==> src/rtl/blackparrot_fpga_host_axil_read_arbiter.sv <==
// Round-robin arbiter sharing one downstream AXI-Lite read channel among MASTERS_P masters.
// One read is outstanding at a time; the response is steered back to the granted master only.
module blackparrot_fpga_host_axil_read_arbiter #(
  parameter int MASTERS_P         = 2,
  parameter int S_AXIL_ADDR_WIDTH = 64,
  parameter int S_AXIL_DATA_WIDTH = 32
) (
  input  logic                                          s_axil_aclk,
  input  logic                                          s_axil_aresetn,
  input  logic [MASTERS_P-1:0][S_AXIL_ADDR_WIDTH-1:0]   s_axil_araddr,
  input  logic [MASTERS_P-1:0][2:0]                     s_axil_arprot,
  input  logic [MASTERS_P-1:0]                          s_axil_arvalid,
  output logic [MASTERS_P-1:0]                          s_axil_arready,
  output logic [MASTERS_P-1:0][S_AXIL_DATA_WIDTH-1:0]   s_axil_rdata,
  output logic [MASTERS_P-1:0][1:0]                     s_axil_rresp,
  output logic [MASTERS_P-1:0]                          s_axil_rvalid,
  input  logic [MASTERS_P-1:0]                          s_axil_rready,
  output logic [S_AXIL_ADDR_WIDTH-1:0]                  m_axil_araddr,
  output logic [2:0]                                    m_axil_arprot,
  output logic                                          m_axil_arvalid,
  input  logic                                          m_axil_arready,
  input  logic [S_AXIL_DATA_WIDTH-1:0]                  m_axil_rdata,
  input  logic [1:0]                                    m_axil_rresp,
  input  logic                                          m_axil_rvalid,
  output logic                                          m_axil_rready
);

  localparam int PTR_W = (MASTERS_P > 1) ? $clog2(MASTERS_P) : 1;

  typedef enum logic [1:0] {IDLE, ADDR, RESP} state_e;

  state_e                         state_q, state_d;
  logic [PTR_W-1:0]               sel_q, sel_d;
  logic [PTR_W-1:0]               last_q, last_d;
  logic [S_AXIL_ADDR_WIDTH-1:0]   araddr_q, araddr_d;
  logic [2:0]                     arprot_q, arprot_d;

  logic [PTR_W-1:0]               grant, cand;
  logic                           grant_found;
  logic                           any_req;
  logic                           ar_open, r_open;

  assign any_req = |s_axil_arvalid;

  // Search starts one past the last granted master and wraps, so the
  // most recently served master is the lowest priority.
  always_comb begin
    grant       = last_q;
    cand        = last_q;
    grant_found = 1'b0;
    for (int i = 1; i <= MASTERS_P; i++) begin
      cand = PTR_W'((int'(last_q) + i) % MASTERS_P);
      if (!grant_found && s_axil_arvalid[cand]) begin
        grant       = cand;
        grant_found = 1'b1;
      end
    end
  end

  always_ff @(posedge s_axil_aclk) begin
    if (!s_axil_aresetn) begin
      state_q  <= IDLE;
      sel_q    <= '0;
      last_q   <= PTR_W'(MASTERS_P - 1);
      araddr_q <= '0;
      arprot_q <= '0;
    end else begin
      state_q  <= state_d;
      sel_q    <= sel_d;
      last_q   <= last_d;
      araddr_q <= araddr_d;
      arprot_q <= arprot_d;
    end
  end

  always_comb begin
    state_d  = state_q;
    sel_d    = sel_q;
    last_d   = last_q;
    araddr_d = araddr_q;
    arprot_d = arprot_q;
    case (state_q)
      IDLE: if (any_req) begin
        state_d  = ADDR;
        sel_d    = grant;
        araddr_d = s_axil_araddr[grant];
        arprot_d = s_axil_arprot[grant];
      end
      ADDR: if (m_axil_arready) state_d = RESP;
      RESP: if (m_axil_rvalid && s_axil_rready[sel_q]) begin
        last_d  = sel_q;
        state_d = IDLE;
      end
      default: state_d = IDLE;
    endcase
  end

  // arready is masked while reset is asserted so no master sees a handshake
  // that the reset is about to discard.
  always_comb begin
    ar_open        = (state_q == IDLE) && any_req && s_axil_aresetn;
    r_open         = (state_q == RESP) && m_axil_rvalid;
    m_axil_arvalid = (state_q == ADDR);
    m_axil_rready  = (state_q == RESP) && s_axil_rready[sel_q];
  end

  assign m_axil_araddr = araddr_q;
  assign m_axil_arprot = arprot_q;

  for (genvar g = 0; g < MASTERS_P; g++) begin : g_lane
    assign s_axil_arready[g] = ar_open && (grant == PTR_W'(g));
    assign s_axil_rvalid[g]  = r_open && (sel_q == PTR_W'(g));
    assign s_axil_rdata[g]   = m_axil_rdata;
    assign s_axil_rresp[g]   = m_axil_rresp;
  end

endmodule

==> config.mk <==
export PLATFORM = ihp-sg13g2
export DESIGN_NAME = blackparrot_fpga_host_axil_read_arbiter
export DESIGN_NICKNAME = d
export VERILOG_FILES = /design/src/rtl/blackparrot_fpga_host_axil_read_arbiter.sv
export SDC_FILE = /design/constraint.sdc
export NUM_CORES = 1
export LEC_CHECK = 0
export BUFFER_PORTS_ARGS = -buffer_cell sg13g2_buf_2
export CAP_MARGIN = 30
export CORE_MARGIN = 20
export CORE_UTILIZATION = 35
export DETAILED_ROUTE_END_ITERATION = 10
export PLACE_DENSITY_LB_ADDON = 0.15
export RECOVER_POWER = 50
export SYNTH_ARGS = -nofsm -noshare
export SYNTH_HDL_FRONTEND = slang
export SYNTH_SLANG_ARGS = --single-unit
==> constraint.sdc <==
create_clock -name s_axil_aclk -period 2.75 [get_ports s_axil_aclk]
set_input_delay 0.1375 -clock s_axil_aclk [delete_from_list [all_inputs] [get_ports s_axil_aclk]]
set_output_delay 0.1375 -clock s_axil_aclk [all_outputs]
set_load 0.03 [all_outputs]
==> ihp-sg13g2_excerpts/config.mk <==
# Some lines of ihp-sg13g2/config.mk
# The design's config.mk overrides what is set with ?=.
export DONT_USE_CELLS += \
sg13g2_lgcp_1 \
sg13g2_sighold \
sg13g2_slgcp_1 \
sg13g2_dfrbp_2
export CORE_MARGIN ?= 17.5
export PLACE_DENSITY ?= 0.65
export MIN_ROUTING_LAYER    ?= Metal2
export MAX_ROUTING_LAYER    ?= Metal5
==> ihp-sg13g2_excerpts/tech.lef <==
# Some lines of ihp-sg13g2/lef/sg13g2_tech.lef
LAYER Metal2
  TYPE ROUTING ;
  DIRECTION VERTICAL ;
  PITCH 0.48 ;
  WIDTH 0.20 ;
END Metal2
LAYER Metal3
  TYPE ROUTING ;
  DIRECTION HORIZONTAL ;
  PITCH 0.42 ;
  WIDTH 0.20 ;
END Metal3
LAYER Metal4
  TYPE ROUTING ;
  DIRECTION VERTICAL ;
  PITCH 0.48 ;
  WIDTH 0.20 ;
END Metal4
LAYER Metal5
  TYPE ROUTING ;
  DIRECTION HORIZONTAL ;
  PITCH 0.42 ;
  WIDTH 0.20 ;
END Metal5
# Some lines of ihp-sg13g2/lef/sg13g2_stdcell.lef
SITE CoreSite
  CLASS CORE ;
  SIZE 0.48 BY 3.78 ;
END CoreSite
==> ihp-sg13g2_excerpts/setRC.tcl <==
# Some lines of ihp-sg13g2/setRC.tcl
# kohm/um and pF/um, for estimates until the routed wires are extracted.
set_layer_rc -layer Metal2 -resistance 2.53519E-03 -capacitance 1.69121E-04
set_layer_rc -layer Metal3 -resistance 1.54329E-03 -capacitance 1.82832E-04
set_layer_rc -layer Metal4 -resistance 6.31424E-04 -capacitance 1.66454E-04
set_layer_rc -layer Metal5 -resistance 6.84051E-04 -capacitance 8.57431E-05
set_wire_rc -signal -resistance 2.07259E-03 -capacitance 1.73072E-04
set_wire_rc -clock -resistance 2.48603E-03 -capacitance 1.44812E-04
==> ihp-sg13g2_excerpts/cells.lib <==
/* An excerpt, not the whole library; the values are those that the flow read. It holds, for a
   selection of cell families, the type with the most total area after synthesis of the first run.
   Some cells of the worst setup path after layout of the first run are included. Some of that
   path's arcs have their delay table, in full. Other cells, attributes and tables are omitted. */
/* ihp-sg13g2/lib/sg13g2_stdcell_typ_1p20V_25C.lib */
library (sg13g2_stdcell_typ_1p20V_25C) {
  delay_model : table_lookup;
  capacitive_load_unit (1,pf);
  leakage_power_unit : "1pW";
  time_unit : "1ns";
  voltage_unit : "1V";
  nom_temperature : 25;
  nom_voltage : 1.2;
  operating_conditions (sg13g2_stdcell_typ_1p20V_25C) {
    process : 1;
    temperature : 25;
    voltage : 1.2;
  }
  lu_table_template (TIMING_DELAY_7x7ds1) {
    variable_1 : input_net_transition;
    variable_2 : total_output_net_capacitance;
  }
  cell (sg13g2_a22oi_1) {
    area : 10.8486;
    cell_leakage_power : 138.865;
    pin (Y) {
      direction : "output";
      function : "!((A1*A2)+(B1*B2))";
    }
    pin (A1) {
      direction : "input";
      capacitance : 0.00310361;
    }
    pin (A2) {
      direction : "input";
      capacitance : 0.00309569;
    }
    pin (B1) {
      direction : "input";
      capacitance : 0.00303787;
    }
    pin (B2) {
      direction : "input";
      capacitance : 0.00301539;
    }
  }
  cell (sg13g2_buf_1) {
    area : 7.2576;
    cell_leakage_power : 110.317;
    pin (X) {
      direction : "output";
      function : "A";
      timing () {
        related_pin : "A";
        timing_sense : positive_unate;
        timing_type : combinational;
        cell_rise (TIMING_DELAY_7x7ds1) {
          index_1 ("0.0186, 0.0966, 0.174, 0.3294, 0.6408, 1.263, 2.5074");
          index_2 ("0.001, 0.0234, 0.039, 0.0648, 0.108, 0.18, 0.3");
          values ( \
            "0.0497009, 0.115315, 0.158891, 0.230819, 0.350969, 0.551218, 0.884669", \
            "0.0829743, 0.149228, 0.192875, 0.26469, 0.385024, 0.585176, 0.91895", \
            "0.103788, 0.170779, 0.214343, 0.286279, 0.406452, 0.606907, 0.940268", \
            "0.132908, 0.202704, 0.246186, 0.317797, 0.437829, 0.63809, 0.971759", \
            "0.172056, 0.249008, 0.292117, 0.363637, 0.483223, 0.683356, 1.01661", \
            "0.224761, 0.315172, 0.358203, 0.429152, 0.5489, 0.747993, 1.08054", \
            "0.295565, 0.406667, 0.45348, 0.525325, 0.64542, 0.845755, 1.1786" \
          );
        }
      }
    }
    pin (A) {
      direction : "input";
      capacitance : 0.00226339;
    }
  }
  cell (sg13g2_dfrbpq_1) {
    area : 48.9888;
    cell_leakage_power : 510.516;
    pin (Q) {
      direction : "output";
      function : "IQ";
    }
    pin (CLK) {
      direction : "input";
      capacitance : 0.00276968;
    }
    pin (D) {
      direction : "input";
      capacitance : 0.00141962;
    }
    pin (RESET_B) {
      direction : "input";
      capacitance : 0.00508666;
    }
    ff (IQ,IQN) {
      clear : "RESET_B'";
      clocked_on : "CLK";
      next_state : "D";
    }
  }
  cell (sg13g2_mux2_1) {
    area : 18.144;
    cell_leakage_power : 246.339;
    pin (X) {
      direction : "output";
      function : "(!S*A0)+(S*A1)";
    }
    pin (A0) {
      direction : "input";
      capacitance : 0.00278055;
    }
    pin (A1) {
      direction : "input";
      capacitance : 0.00288461;
    }
    pin (S) {
      direction : "input";
      capacitance : 0.00505031;
    }
  }
  cell (sg13g2_nand2_1) {
    area : 7.2576;
    cell_leakage_power : 81.2456;
    pin (Y) {
      direction : "output";
      function : "!(A*B)";
      timing () {
        related_pin : "B";
        timing_sense : negative_unate;
        timing_type : combinational;
        cell_rise (TIMING_DELAY_7x7ds1) {
          index_1 ("0.0186, 0.0966, 0.174, 0.3294, 0.6408, 1.263, 2.5074");
          index_2 ("0.001, 0.0234, 0.039, 0.0648, 0.108, 0.18, 0.3");
          values ( \
            "0.0264791, 0.090237, 0.133536, 0.204924, 0.324401, 0.523744, 0.855106", \
            "0.0522366, 0.133473, 0.178013, 0.249646, 0.36911, 0.568743, 0.899858", \
            "0.0659379, 0.1681, 0.217453, 0.29175, 0.411651, 0.610547, 0.942475", \
            "0.0840519, 0.222351, 0.284003, 0.369849, 0.497313, 0.699015, 1.03054", \
            "0.106256, 0.301444, 0.384298, 0.495999, 0.649235, 0.869541, 1.20945", \
            "0.131124, 0.403961, 0.522651, 0.673976, 0.877915, 1.15026, 1.53505", \
            "0.154918, 0.530652, 0.699457, 0.919187, 1.20134, 1.57142, 2.06205" \
          );
        }
      }
    }
    pin (A) {
      direction : "input";
      capacitance : 0.00288593;
    }
    pin (B) {
      direction : "input";
      capacitance : 0.00297812;
    }
  }
}
The excerpt's cells in the synthesized netlist of the first run --
Instances and area:
- dfrbpq_1 | count 71, total area 3478.2 um^2
- nand2_1 | count 93, total area 675.0 um^2
- buf_1 | count 73, total area 529.8 um^2
- a22oi_1 | count 46, total area 499.0 um^2
- mux2_1 | count 23, total area 417.3 um^2
- types not in the excerpt (18) | count 86, total area 1005.2 um^2
- all cells | count 392, total area 6604.5 um^2

Worst setup path after layout of the first run, arc by arc --
Extracted parasitics: loads include the wires, and delays are computed at the effective capacitance, not at the whole load.
Launch: path type input to register, arrival at the input port 0.1375 ns
Arcs:
- dlygate4sd3_1 | timing arc A to X, edge in and out rise to rise, wire delay to the input 0.0000 ns, slew at the input 0.0001 ns, load capacitance 0.0048 pF, cell delay 0.3486 ns
- buf_2 | timing arc A to X, edge in and out rise to rise, wire delay to the input 0.0000 ns, slew at the input 0.0408 ns, load capacitance 0.0255 pF, cell delay 0.1042 ns
- inv_1 | timing arc A to Y, edge in and out rise to fall, wire delay to the input 0.0003 ns, slew at the input 0.0618 ns, load capacitance 0.0092 pF, cell delay 0.0553 ns
- a21oi_2 | timing arc B1 to Y, edge in and out fall to rise, wire delay to the input 0.0000 ns, slew at the input 0.0415 ns, load capacitance 0.0123 pF, cell delay 0.0822 ns
- buf_1 | timing arc A to X, edge in and out rise to rise, wire delay to the input 0.0001 ns, slew at the input 0.0768 ns, load capacitance 0.0412 pF, cell delay 0.1900 ns
- buf_1 | timing arc A to X, edge in and out rise to rise, wire delay to the input 0.0004 ns, slew at the input 0.1730 ns, load capacitance 0.0221 pF, cell delay 0.1665 ns
- buf_1 | timing arc A to X, edge in and out rise to rise, wire delay to the input 0.0002 ns, slew at the input 0.0985 ns, load capacitance 0.0276 pF, cell delay 0.1615 ns
- buf_1 | timing arc A to X, edge in and out rise to rise, wire delay to the input 0.0003 ns, slew at the input 0.1188 ns, load capacitance 0.0384 pF, cell delay 0.1970 ns
- a22oi_1 | timing arc B1 to Y, edge in and out rise to fall, wire delay to the input 0.0003 ns, slew at the input 0.1621 ns, load capacitance 0.0041 pF, cell delay 0.0946 ns
- nand2_1 | timing arc B to Y, edge in and out fall to rise, wire delay to the input 0.0000 ns, slew at the input 0.0665 ns, load capacitance 0.0064 pF, cell delay 0.0602 ns
- dlygate4sd3_1 | timing arc A to X, edge in and out rise to rise, wire delay to the input 0.0001 ns, slew at the input 0.0466 ns, load capacitance 0.0076 pF, cell delay 0.3828 ns
End of the path: arrival 1.9825 ns, required time 2.9601 ns, slack 0.9776 ns

==> reports/results.txt, run 1 <==
Synth Cell Area = 6610 µm²
Synth Instances = 392
Most used flip-flop cell after synthesis = dfrbpq_1
Die area = 31,500 µm²
Fin crit share = 64.4%
Final ANT Viol Nets = 0
DPL Wire Length = 14,700 µm
Leading area contributor after synthesis = dfrbpq_1
Num Clock Sinks = 71
Mapped Avg Cell Area = 16.9 µm²
Worst min path class = in2reg
Int Pwr = 2.26 mW
Wirelength per Cell = 25.9 µm
DR pass1 iterations = 4
Sequential share of power = 55.2%
Vias per std cell = 4.91
CTS tree = built
Comb power frac = 18.9%
Cell Pwr Density = 288 nW/µm²
I/O pins = 317
Ant diodes = 0
Synth top area cells = dfrbpq_1 53%, nand2_1 10%, buf_1 8.0%
Die Width = 177 µm
Setup TNS = 0 ns
Vias = 3,503
Seq cells post-synth = 71
Total of max-cap violations = 0
Post-synth top cells = 93 x nand2_1, 73 x buf_1, 71 x dfrbpq_1, 46 x a22oi_1, 25 x and2_1
WL final = 18,500 µm
Share of post-route cells with drive strength above 1 = 27.7%
Number of distinct library cells after synthesis = 23
Worst endpoint required time = 2.96 ns
Clk pin slew, worst setup/hold paths = 0.03 ns
CTS Buffer Depth = 2
H-tree levels = 4
Part of the power in the clock network = 25.8%
Critical path type = in2reg
Share of the synthesized area in the top cell type = 52.7%
F_max = 564 MHz
Psw = 0.618 mW
Initial antenna violation count = 0
Max-fanout violation count = 1
P_leak = 581 nW
Hold Vio Cnt, Final = 0
Synth warn = 1
Core ar. = 18,100 µm²
Die Span Y = 177 µm
Slew HR = 91.2%
Place WS = 1.34 ns
Crit end category = flop
Skew-Pair Late Insertion Delay = 0.33 ns
Final Net Count = 883
Critical Path AT = 1.98 ns
Detailed Route Iter0 Violations = 165
Fin. max-slew vios = 0
Min Tclk post-route = 1.77 ns
# setup viols final = 0
CTS buffer count = 17
Hold Buf Count CTS = 66
Final Wtd Congestion = 0.579
Tot GR Track Use = 7.71%
Hold Slack = 0.0194 ns
Slack of the critical path = 0.978 ns
Synth-to-Final Area Change = 51.5%
Remaining Overflow, GRT = 0
Port bufs = 214
Drt drc = 0
Status = complete, but fails checks
Failing checks = max-fanout violations
Peak supply drop = 5.68 mV
Register area share after synthesis = 52.7%
Tap cells = 0
Clock tree root driver cell = buf_4
RSZ-0062 raised after global routing = false
Worst slew pin tran = 0.220 ns
CP Max Fanout = 8
Clock Skews = 0.00815 ns
Vias in the first global route = 3,754
Placement Rows = 35
Post-CTS Setup Inserts = 0
Count leader, synth = nand2_1
First-pass GRT wire length = 26,700 µm
Initial Utilization = 36.5%
Nature of the critical path startpoint = input port
Largest net degree at the start of global routing = 17
Post-CTS resize count = 0
Sw Share = 21.5%
==> sequential cells by signal, summed over array words and instances (netlist names) <==
name	count
last_q	1
m_axil_araddr	64
m_axil_arprot	3
sel_q	1
state_q	2
==> critical path, stage by stage <==
cell	delay, ns
dlygate4sd3_1	0.35
buf_2	0.10
inv_1	0.06
a21oi_2	0.08
buf_1	0.19
buf_1	0.17
buf_1	0.16
buf_1	0.20
a22oi_1	0.09
nand2_1	0.06
dlygate4sd3_1	0.38
==> area by class of cell <==
type	instances	area (µm²)
clock buffer	17	392
timing repair buffer	315	3250
tie	71	515
clock inverter	9	49.0
fill	1005	8090
inverter	1	5.44
sequential	71	3480
multi-input combinational	230	2310
==> final timing paths <==
path | from | cells past startpoint | to | slack, ns
max reg2reg | last_q | 8 | m_axil_araddr[11] | 1.01
min | s_axil_araddr[12] | 3 | m_axil_araddr[12] | 0.02
min reg2reg | m_axil_araddr[35] | 2 | m_axil_araddr[35] | 0.33
max | s_axil_aresetn | 11 | m_axil_araddr[11] | 0.98
==> cells by family after synthesis <==
| family | count (synthesis) | share of synthesized area (%) |
|---|---|---|
| flip-flops | 71 | 52.7 |
| multiplexers | 23 | 6.32 |
| AND/OR/NAND/NOR | 132 | 15.7 |
| other | 1 | 0.110 |
| buffers and inverters | 90 | 12.2 |
| AO/OA/AOI/OAI | 75 | 13.0 |
==> cell usage in the layout (no fill, tap or decap) <==
master and count:
buf_2 178, nand2_1 93, dlygate4sd3_1 71, dfrbpq_1 71, tiehi 71, buf_1 66, a22oi_1 46, and2_1 25
mux2_1 23, a21o_1 23, buf_8 16, inv_1 10, nor2_1 4, nor2b_1 3, and4_1 2, a21oi_2 2
o21ai_1 2, a21oi_1 2, nor2_2 1, nand2b_1 1, or2_1 1, nand3b_1 1, nand3_1 1, buf_4 1
==> routing by layer <==
metal	routed length, µm	share of wire, %	vias up	global-route usage, %
Metal1	-	-	1881	-
Metal2	10100	55	1542	19.2
Metal3	8020	43	80	12.3
Metal4	340	1.8	0	0.218
Metal5	0	0	-	0
==> power by group through the flow <==
stage | Clock, mW | Sequential (mW) | Combinational (mW)
after CTS | 0.768 | 1.59 | 0.555
after global placement | 0 | 1.60 | 0.475
after detailed placement | 0 | 1.61 | 0.478
after floorplan | 0 | 1.70 | 0.255
after global routing | 0.805 | 1.60 | 0.588
final | 0.743 | 1.59 | 0.545
==> metrics by stage <==
stage	instance area (µm²)	total power, mW	instances	util (%)
2_1_floorplan	7110	1.95	462	-
3_3_place_gp	8470	2.08	617	46.8
3_5_place_dp	8470	2.08	617	46.8
4_1_cts	9990	2.91	709	55.2
5_1_grt	10000	2.99	714	55.3
6_report	10000	2.88	714	55.3
(Power assumes the default switching activity.)
==> inputs of run 2 (changes only) <==
Clock period 2.75 ns to 1.77 ns, I/O delays scaled along.
==> run 2 against run 1 <==
Against the previous run:
- the run still ends with max-fanout violations unresolved
- first-iteration DRC count fell by 12%
- sequential cell count did not move
- global-route usage rose by 0.60 points
- clock power rose by 56%
- critical path depth fell by 4
- worst hold slack improved by 0.0049 ns
- sequential power rose by 55%
- largest cell class is now buffers
- highest routed layer unchanged
==> reports/results.txt, run 2 (same netlist as run 1, synthesis figures left out) <==
Ant diodes = 0
Placement Rows = 35
Metal2 Routed Length = 10,900 µm
Clk pin slew, worst setup/hold paths = 0.04 ns
Fin. max-slew vios = 0
Worst setup path startpoint = state_q[1]
Vias per std cell = 4.91
DR top layer = Metal4
# setup viols final = 0
CP Max Fanout = 8
Fill cells = 1,016
Detailed Route Iter0 Violations = 145
Total of max-cap violations = 0
Final Wtd Congestion = 0.578
Area after DPL = 8490 µm²
F_max = 643 MHz
Comb power frac = 20.4%
Max-fanout violation count = 1
Hold Vio Cnt, Final = 0
Worst r2r src = state_q[1]
P_leak = 556 nW
CTS Buffer Depth = 2
Drt drc = 0
Worst endpoint required time = 1.99 ns
RSZ-0062 raised after global routing = false
Sequential share of power = 54.2%
Failing checks = max-fanout violations
H-tree levels = 4
Initial Utilization = 36.5%
CTS tree = built
Initial antenna violation count = 0
Tap cells = 0
Num Clock Sinks = 71
CTS buffer count = 17
Skew-Pair Late Insertion Delay = 0.33 ns
I/O pins = 317
Largest register FFs = 64
Most frequent cells in the layout = 180 x buf_2, 94 x dlygate4sd3_1, 93 x nand2_1
Post-CTS Setup Inserts = 0
Fin crit share = 87.9%
Tot GR Track Use = 8.31%
Critical Path AT = 1.77 ns
Metal3 WL post-DR = 8380 µm
Remaining Overflow, GRT = 0
Most common cell after layout, fill and taps aside = buf_2
Cell Pwr Density = 438 nW/µm²
Worst min path class = in2reg
DR pass1 iterations = 4
Int Pwr = 3.58 mW
R2R depth = 7
Wirelength per Cell = 26.7 µm
Final ANT Viol Nets = 0
Crit path to = m_axil_araddr[31]
Synth-to-Final Area Change = 57.4%
Final Net Count = 908
Setup TNS = 0 ns
Vias in the first global route = 3,966
Die area = 31,500 µm²
Psw = 0.978 mW
Inst Count DP = 619
WL final = 19,700 µm
First-pass GRT wire length = 28,400 µm
Die Span Y = 177 µm
Post-route cell area = 10,400 µm²
Nature of the critical path startpoint = flop
Die Width = 177 µm
Clock tree root driver cell = buf_4
Sw Share = 21.4%
Clock Skews = 0.00371 ns
Routed wl Metal4 = 453 µm
Worst slew pin tran = 0.306 ns
Crit end category = flop
Slew HR = 87.8%
Core ar. = 18,100 µm²
DPL Wire Length = 14,700 µm
Part of the power in the clock network = 25.4%
Min Tclk post-route = 1.56 ns
Final std cells w/o fill = 739
Port bufs = 214
Largest net degree at the start of global routing = 17
Status = complete, but fails checks
Share of post-route cells with drive strength above 1 = 27.1%
Flop-to-flop setup slack = 0.21 ns
Peak supply drop = 7.68 mV
Vias = 3,625
Critical path type = reg2reg
RR Endpoint = m_axil_araddr[31]
==> run 2: cell types whose count changed in the layout (fill, tap and decap cells not counted) <==
cell	change
buf_2	+2
dlygate4sd3_1	+23
==> run 2: power groups by stage <==
stage / Clock, mW / Sequential [mW] / Combinational, mW
after global placement: 0 / 2.49 / 0.744
after floorplan: 0 / 2.64 / 0.396
after detailed placement: 0 / 2.49 / 0.749
final: 1.16 / 2.47 / 0.931
after global routing: 1.26 / 2.48 / 1.00
after CTS: 1.20 / 2.47 / 0.948
==> run 2: how the worst min path moves through the flow <==
stage / startpoint / endpoint / slack (ns) / depth (start not counted)
4_1_cts: s_axil_arvalid[0] / state_q[0] / 0.005 / 3
6_report: s_axil_arvalid[0] / state_q[0] / 0.02 / 3
3_3_place_gp: m_axil_rdata[1] / s_axil_rdata[33] / 0.18 / 0
5_1_grt: s_axil_arvalid[1] / state_q[0] / 0.006 / 3
3_5_place_dp: m_axil_rdata[1] / s_axil_rdata[33] / 0.18 / 0
2_1_floorplan: s_axil_aresetn / last_q / 0.15 / 1
==> run 2: worst max-delay path, stage by stage (launching register included) <==
cell and delay (ns):
dfrbpq_1 0.20, nor2_2 0.10, a21oi_2 0.16, buf_1 0.18, buf_1 0.19, a22oi_1 0.15, nand2_1 0.08, dlygate4sd3_1 0.38
==> run 2: what timing repair did <==
item	CTS	global route
resized for setup	0	0
hold buffers	94	0
endpoints found under the hold margin	48	0
endpoints found under the setup margin	0	0
==> run 2: per-stage QoR <==
step	utilization (%)	setup slack, ns	hold WS [ns]	power (mW)
3_5_place_dp	46.9	0.494	0.177	3.24
2_1_floorplan	-	0.851	0.154	3.04
6_report	57.5	0.214	0.0243	4.56
4_1_cts	57.8	0.199	0.00493	4.62
3_3_place_gp	46.9	0.526	0.177	3.23
5_1_grt	57.5	0.0739	0.00564	4.74
==> run 2: final cells by class <==
class                           count  area (µm²)  share of cell area, %
Timing Repair Buffer              340        3650                   35.1
Inverter                            1        5.44                 0.0523
Multi-Input combinational cell    230        2310                   22.2
Sequential cell                    71        3480                   33.4
Clock inverter                      9        49.0                  0.471
Tie cell                           71         515                   4.95
Clock buffer                       17         392                   3.77
==> run 2: routing by layer <==
layer	vias to the layer above	GRT usage, %
Metal4	0	0.218
Metal2	1611	21.4
Metal1	1930	-
Metal5	-	0
Metal3	84	12.7
==> inputs of run 3 (changes only) <==
Settings changed: ABC_AREA set to 1.
Clock period 1.77 ns to 1.95 ns, I/O delays scaled along.
==> run 3 against run 2 <==
Against the previous run:
- the flow still finishes with violations (max-fanout violations)
- worst setup slack better by 0.076 ns
- first-iteration DRC count up 17%
- sequential share of layout area down 0.75 points
- final area up 2.3%
- critical path depth up 1
- clock-buffer cell count unchanged
==> reports/results.txt, run 3 <==
Detailed Route Iter0 Violations = 170
Vias per std cell = 4.91
Hold Path Sink = m_axil_araddr[15]
RR Endpoint = m_axil_araddr[2]
Most used flip-flop cell after synthesis = dfrbpq_1
Flop-to-flop setup slack = 0.29 ns
Min Tclk post-route = 1.66 ns
Critical path type = reg2reg
Die area = 34,000 µm²
Metal2 Routed Length = 11,100 µm
Worst min path class = in2reg
Hold_sp = s_axil_araddr[15]
Min-Delay Path Depth = 3
Max-fanout violation count = 1
Post-synth top cells = 153 x nand2_1, 118 x nand3_1, 87 x buf_1, 71 x dfrbpq_1, 29 x nor2_1
F_max = 603 MHz
Failing checks = max-fanout violations
# setup viols final = 0
Most common cell after layout, fill and taps aside = buf_2
I/O pins = 317
CTS Buffer Depth = 2
Skew-Pair Late Insertion Delay = 0.29 ns
Synth warn = 1
Nature of the critical path startpoint = flop
Clock Skews = 0.00289 ns
Clock tree root driver cell = buf_8
Worst slew pin tran = 0.346 ns
H-tree levels = 4
Initial antenna violation count = 0
CTS tree = built
Synth top area cells = dfrbpq_1 48%, nand2_1 15%, nand3_1 15%
Post-CTS Setup Inserts = 0
Synth Cell Area = 7290 µm²
Count leader, synth = nand2_1
Remaining Overflow, GRT = 0
Peak supply drop = 5.22 mV
Synth-to-Final Area Change = 45.9%
Vias in the first global route = 4,415
Ant diodes = 0
Initial Utilization = 36.2%
Final Wtd Congestion = 0.592
Cell Pwr Density = 445 nW/µm²
Hold Slack = 0.00954 ns
Number of distinct library cells after synthesis = 17
Fin. max-slew vios = 0
Worst endpoint required time = 2.12 ns
Port bufs = 214
Hold Vio Cnt, Final = 0
Status = complete, but fails checks
Share of post-route cells with drive strength above 1 = 24.4%
DPL Wire Length = 17,400 µm
Final ANT Viol Nets = 0
Post-route cell area = 10,600 µm²
Area after DPL = 9320 µm²
Clk pin slew, worst setup/hold paths = 0.03 ns
First-pass GRT wire length = 30,900 µm
DR pass1 iterations = 4
Num Clock Sinks = 71
Fill cells = 1,226
R2R depth = 8
Most frequent cells in the layout = 184 x buf_2, 153 x nand2_1, 118 x nand3_1
Largest net degree at the start of global routing = 17
Fin crit share = 85.1%
Worst r2r src = last_q
P_leak = 656 nW
Placement Rows = 37
Metal3 WL post-DR = 9020 µm
Final Net Count = 1,010
Slew HR = 86.2%
Mapped Avg Cell Area = 13.5 µm²
Share of the synthesized area in the top cell type = 47.7%
Crit end category = flop
Wirelength per Cell = 24.7 µm
Tap cells = 0
Register area share after synthesis = 47.7%
Synth Instances = 542
Vias = 4,127
Largest register FFs = 64
Total of max-cap violations = 0
Routed wl Metal4 = 617 µm
Critical Path AT = 1.83 ns
Core ar. = 20,100 µm²
CP Max Fanout = 8
WL final = 20,800 µm
Die Span Y = 184 µm
RSZ-0062 raised after global routing = false
Tot GR Track Use = 8.19%
Die Width = 184 µm
CTS buffer count = 17
Setup TNS = 0 ns
Drt drc = 0
Seq cells post-synth = 71
Leading area contributor after synthesis = dfrbpq_1
[run 3: cell count changes in the layout (fill, tap and decap cells not counted), moves of 23 or more]
cell	delta
nand2_1	+60
o21ai_1	+24
a22oi_1	-46
a21o_1	-23
mux2_1	-23
nand3_1	+117
nor2_1	+25
and2_1	-25
dlygate4sd3_1	-58
[run 3: worst max path at each step]
stage | slack [ns] | from | endpoint | cells after the start
CTS | 0.22 | last_q | m_axil_araddr[2] | 8
detailed placement | 0.58 | last_q | m_axil_araddr[60] | 8
global placement | 0.63 | s_axil_aresetn | m_axil_araddr[55] | 7
global route | 0.09 | last_q | m_axil_araddr[2] | 8
floorplan | 0.93 | state_q[0] | s_axil_arready[0] | 8
finish | 0.29 | last_q | m_axil_araddr[2] | 8
[run 3: worst max-delay path, stage by stage (launching register included)]
cell	delay, ns
dfrbpq_1	0.20
nand2_1	0.13
inv_1	0.05
nor2_1	0.27
buf_2	0.22
buf_2	0.15
nand3_1	0.11
nand3_1	0.06
dlygate4sd3_1	0.36
[run 3: area by class of cell]
| type | count | area (µm²) | share of cell area, % |
|---|---|---|---|
| flip-flops and latches | 71 | 3480 | 32.7 |
| multi-input cells | 356 | 2910 | 27.3 |
| repair buffers | 306 | 2880 | 27.1 |
| clock buffers | 17 | 749 | 7.04 |
| tie cells | 71 | 515 | 4.84 |
| inverters | 11 | 59.9 | 0.563 |
| clock inverters | 9 | 49.0 | 0.460 |
[run 3: kinds of logic after synthesis]
| logic type | count (synthesis) | synth area share (%) |
|---|---|---|
| buffers and inverters | 114 | 12.3 |
| AOI/OAI and AO/OA | 27 | 3.36 |
| other | 1 | 0.0996 |
| DFF | 71 | 47.7 |
| and+or+nand+nor | 329 | 36.5 |
[run 3: metrics by stage]
| stage | instances | setup WS (ns) | utilization (%) | power (mW) |
|---|---|---|---|---|
| finish | 841 | 0.290 | 52.8 | 4.73 |
| global placement | 779 | 0.632 | 46.3 | 2.96 |
| CTS | 839 | 0.219 | 53.0 | 4.80 |
| detailed placement | 779 | 0.581 | 46.3 | 2.97 |
| global route | 841 | 0.0865 | 52.8 | 4.92 |
| floorplan | 612 | 0.935 | - | 2.75 |
[run 3: power breakdown]
part           total [mW]  switching, mW  internal, mW
clock network        1.75          0.510          1.24
registers            2.24         0.0537          2.18
logic               0.744          0.444         0.300
[run 3: per-layer routing]
metal,track usage (%),vias to the layer above,share of wire [%]
Metal5,0,-,0
Metal4,0.721,0,3.0
Metal3,12.6,101,43
Metal2,20.4,1771,54
Metal1,-,2255,-
[run 3: timing repair]
action / CTS / global route
hold buffers: 34 / 2
setup endpoints to repair: 0 / 0
gates resized for setup: 0 / 0
hold endpoints to repair: 25 / 2
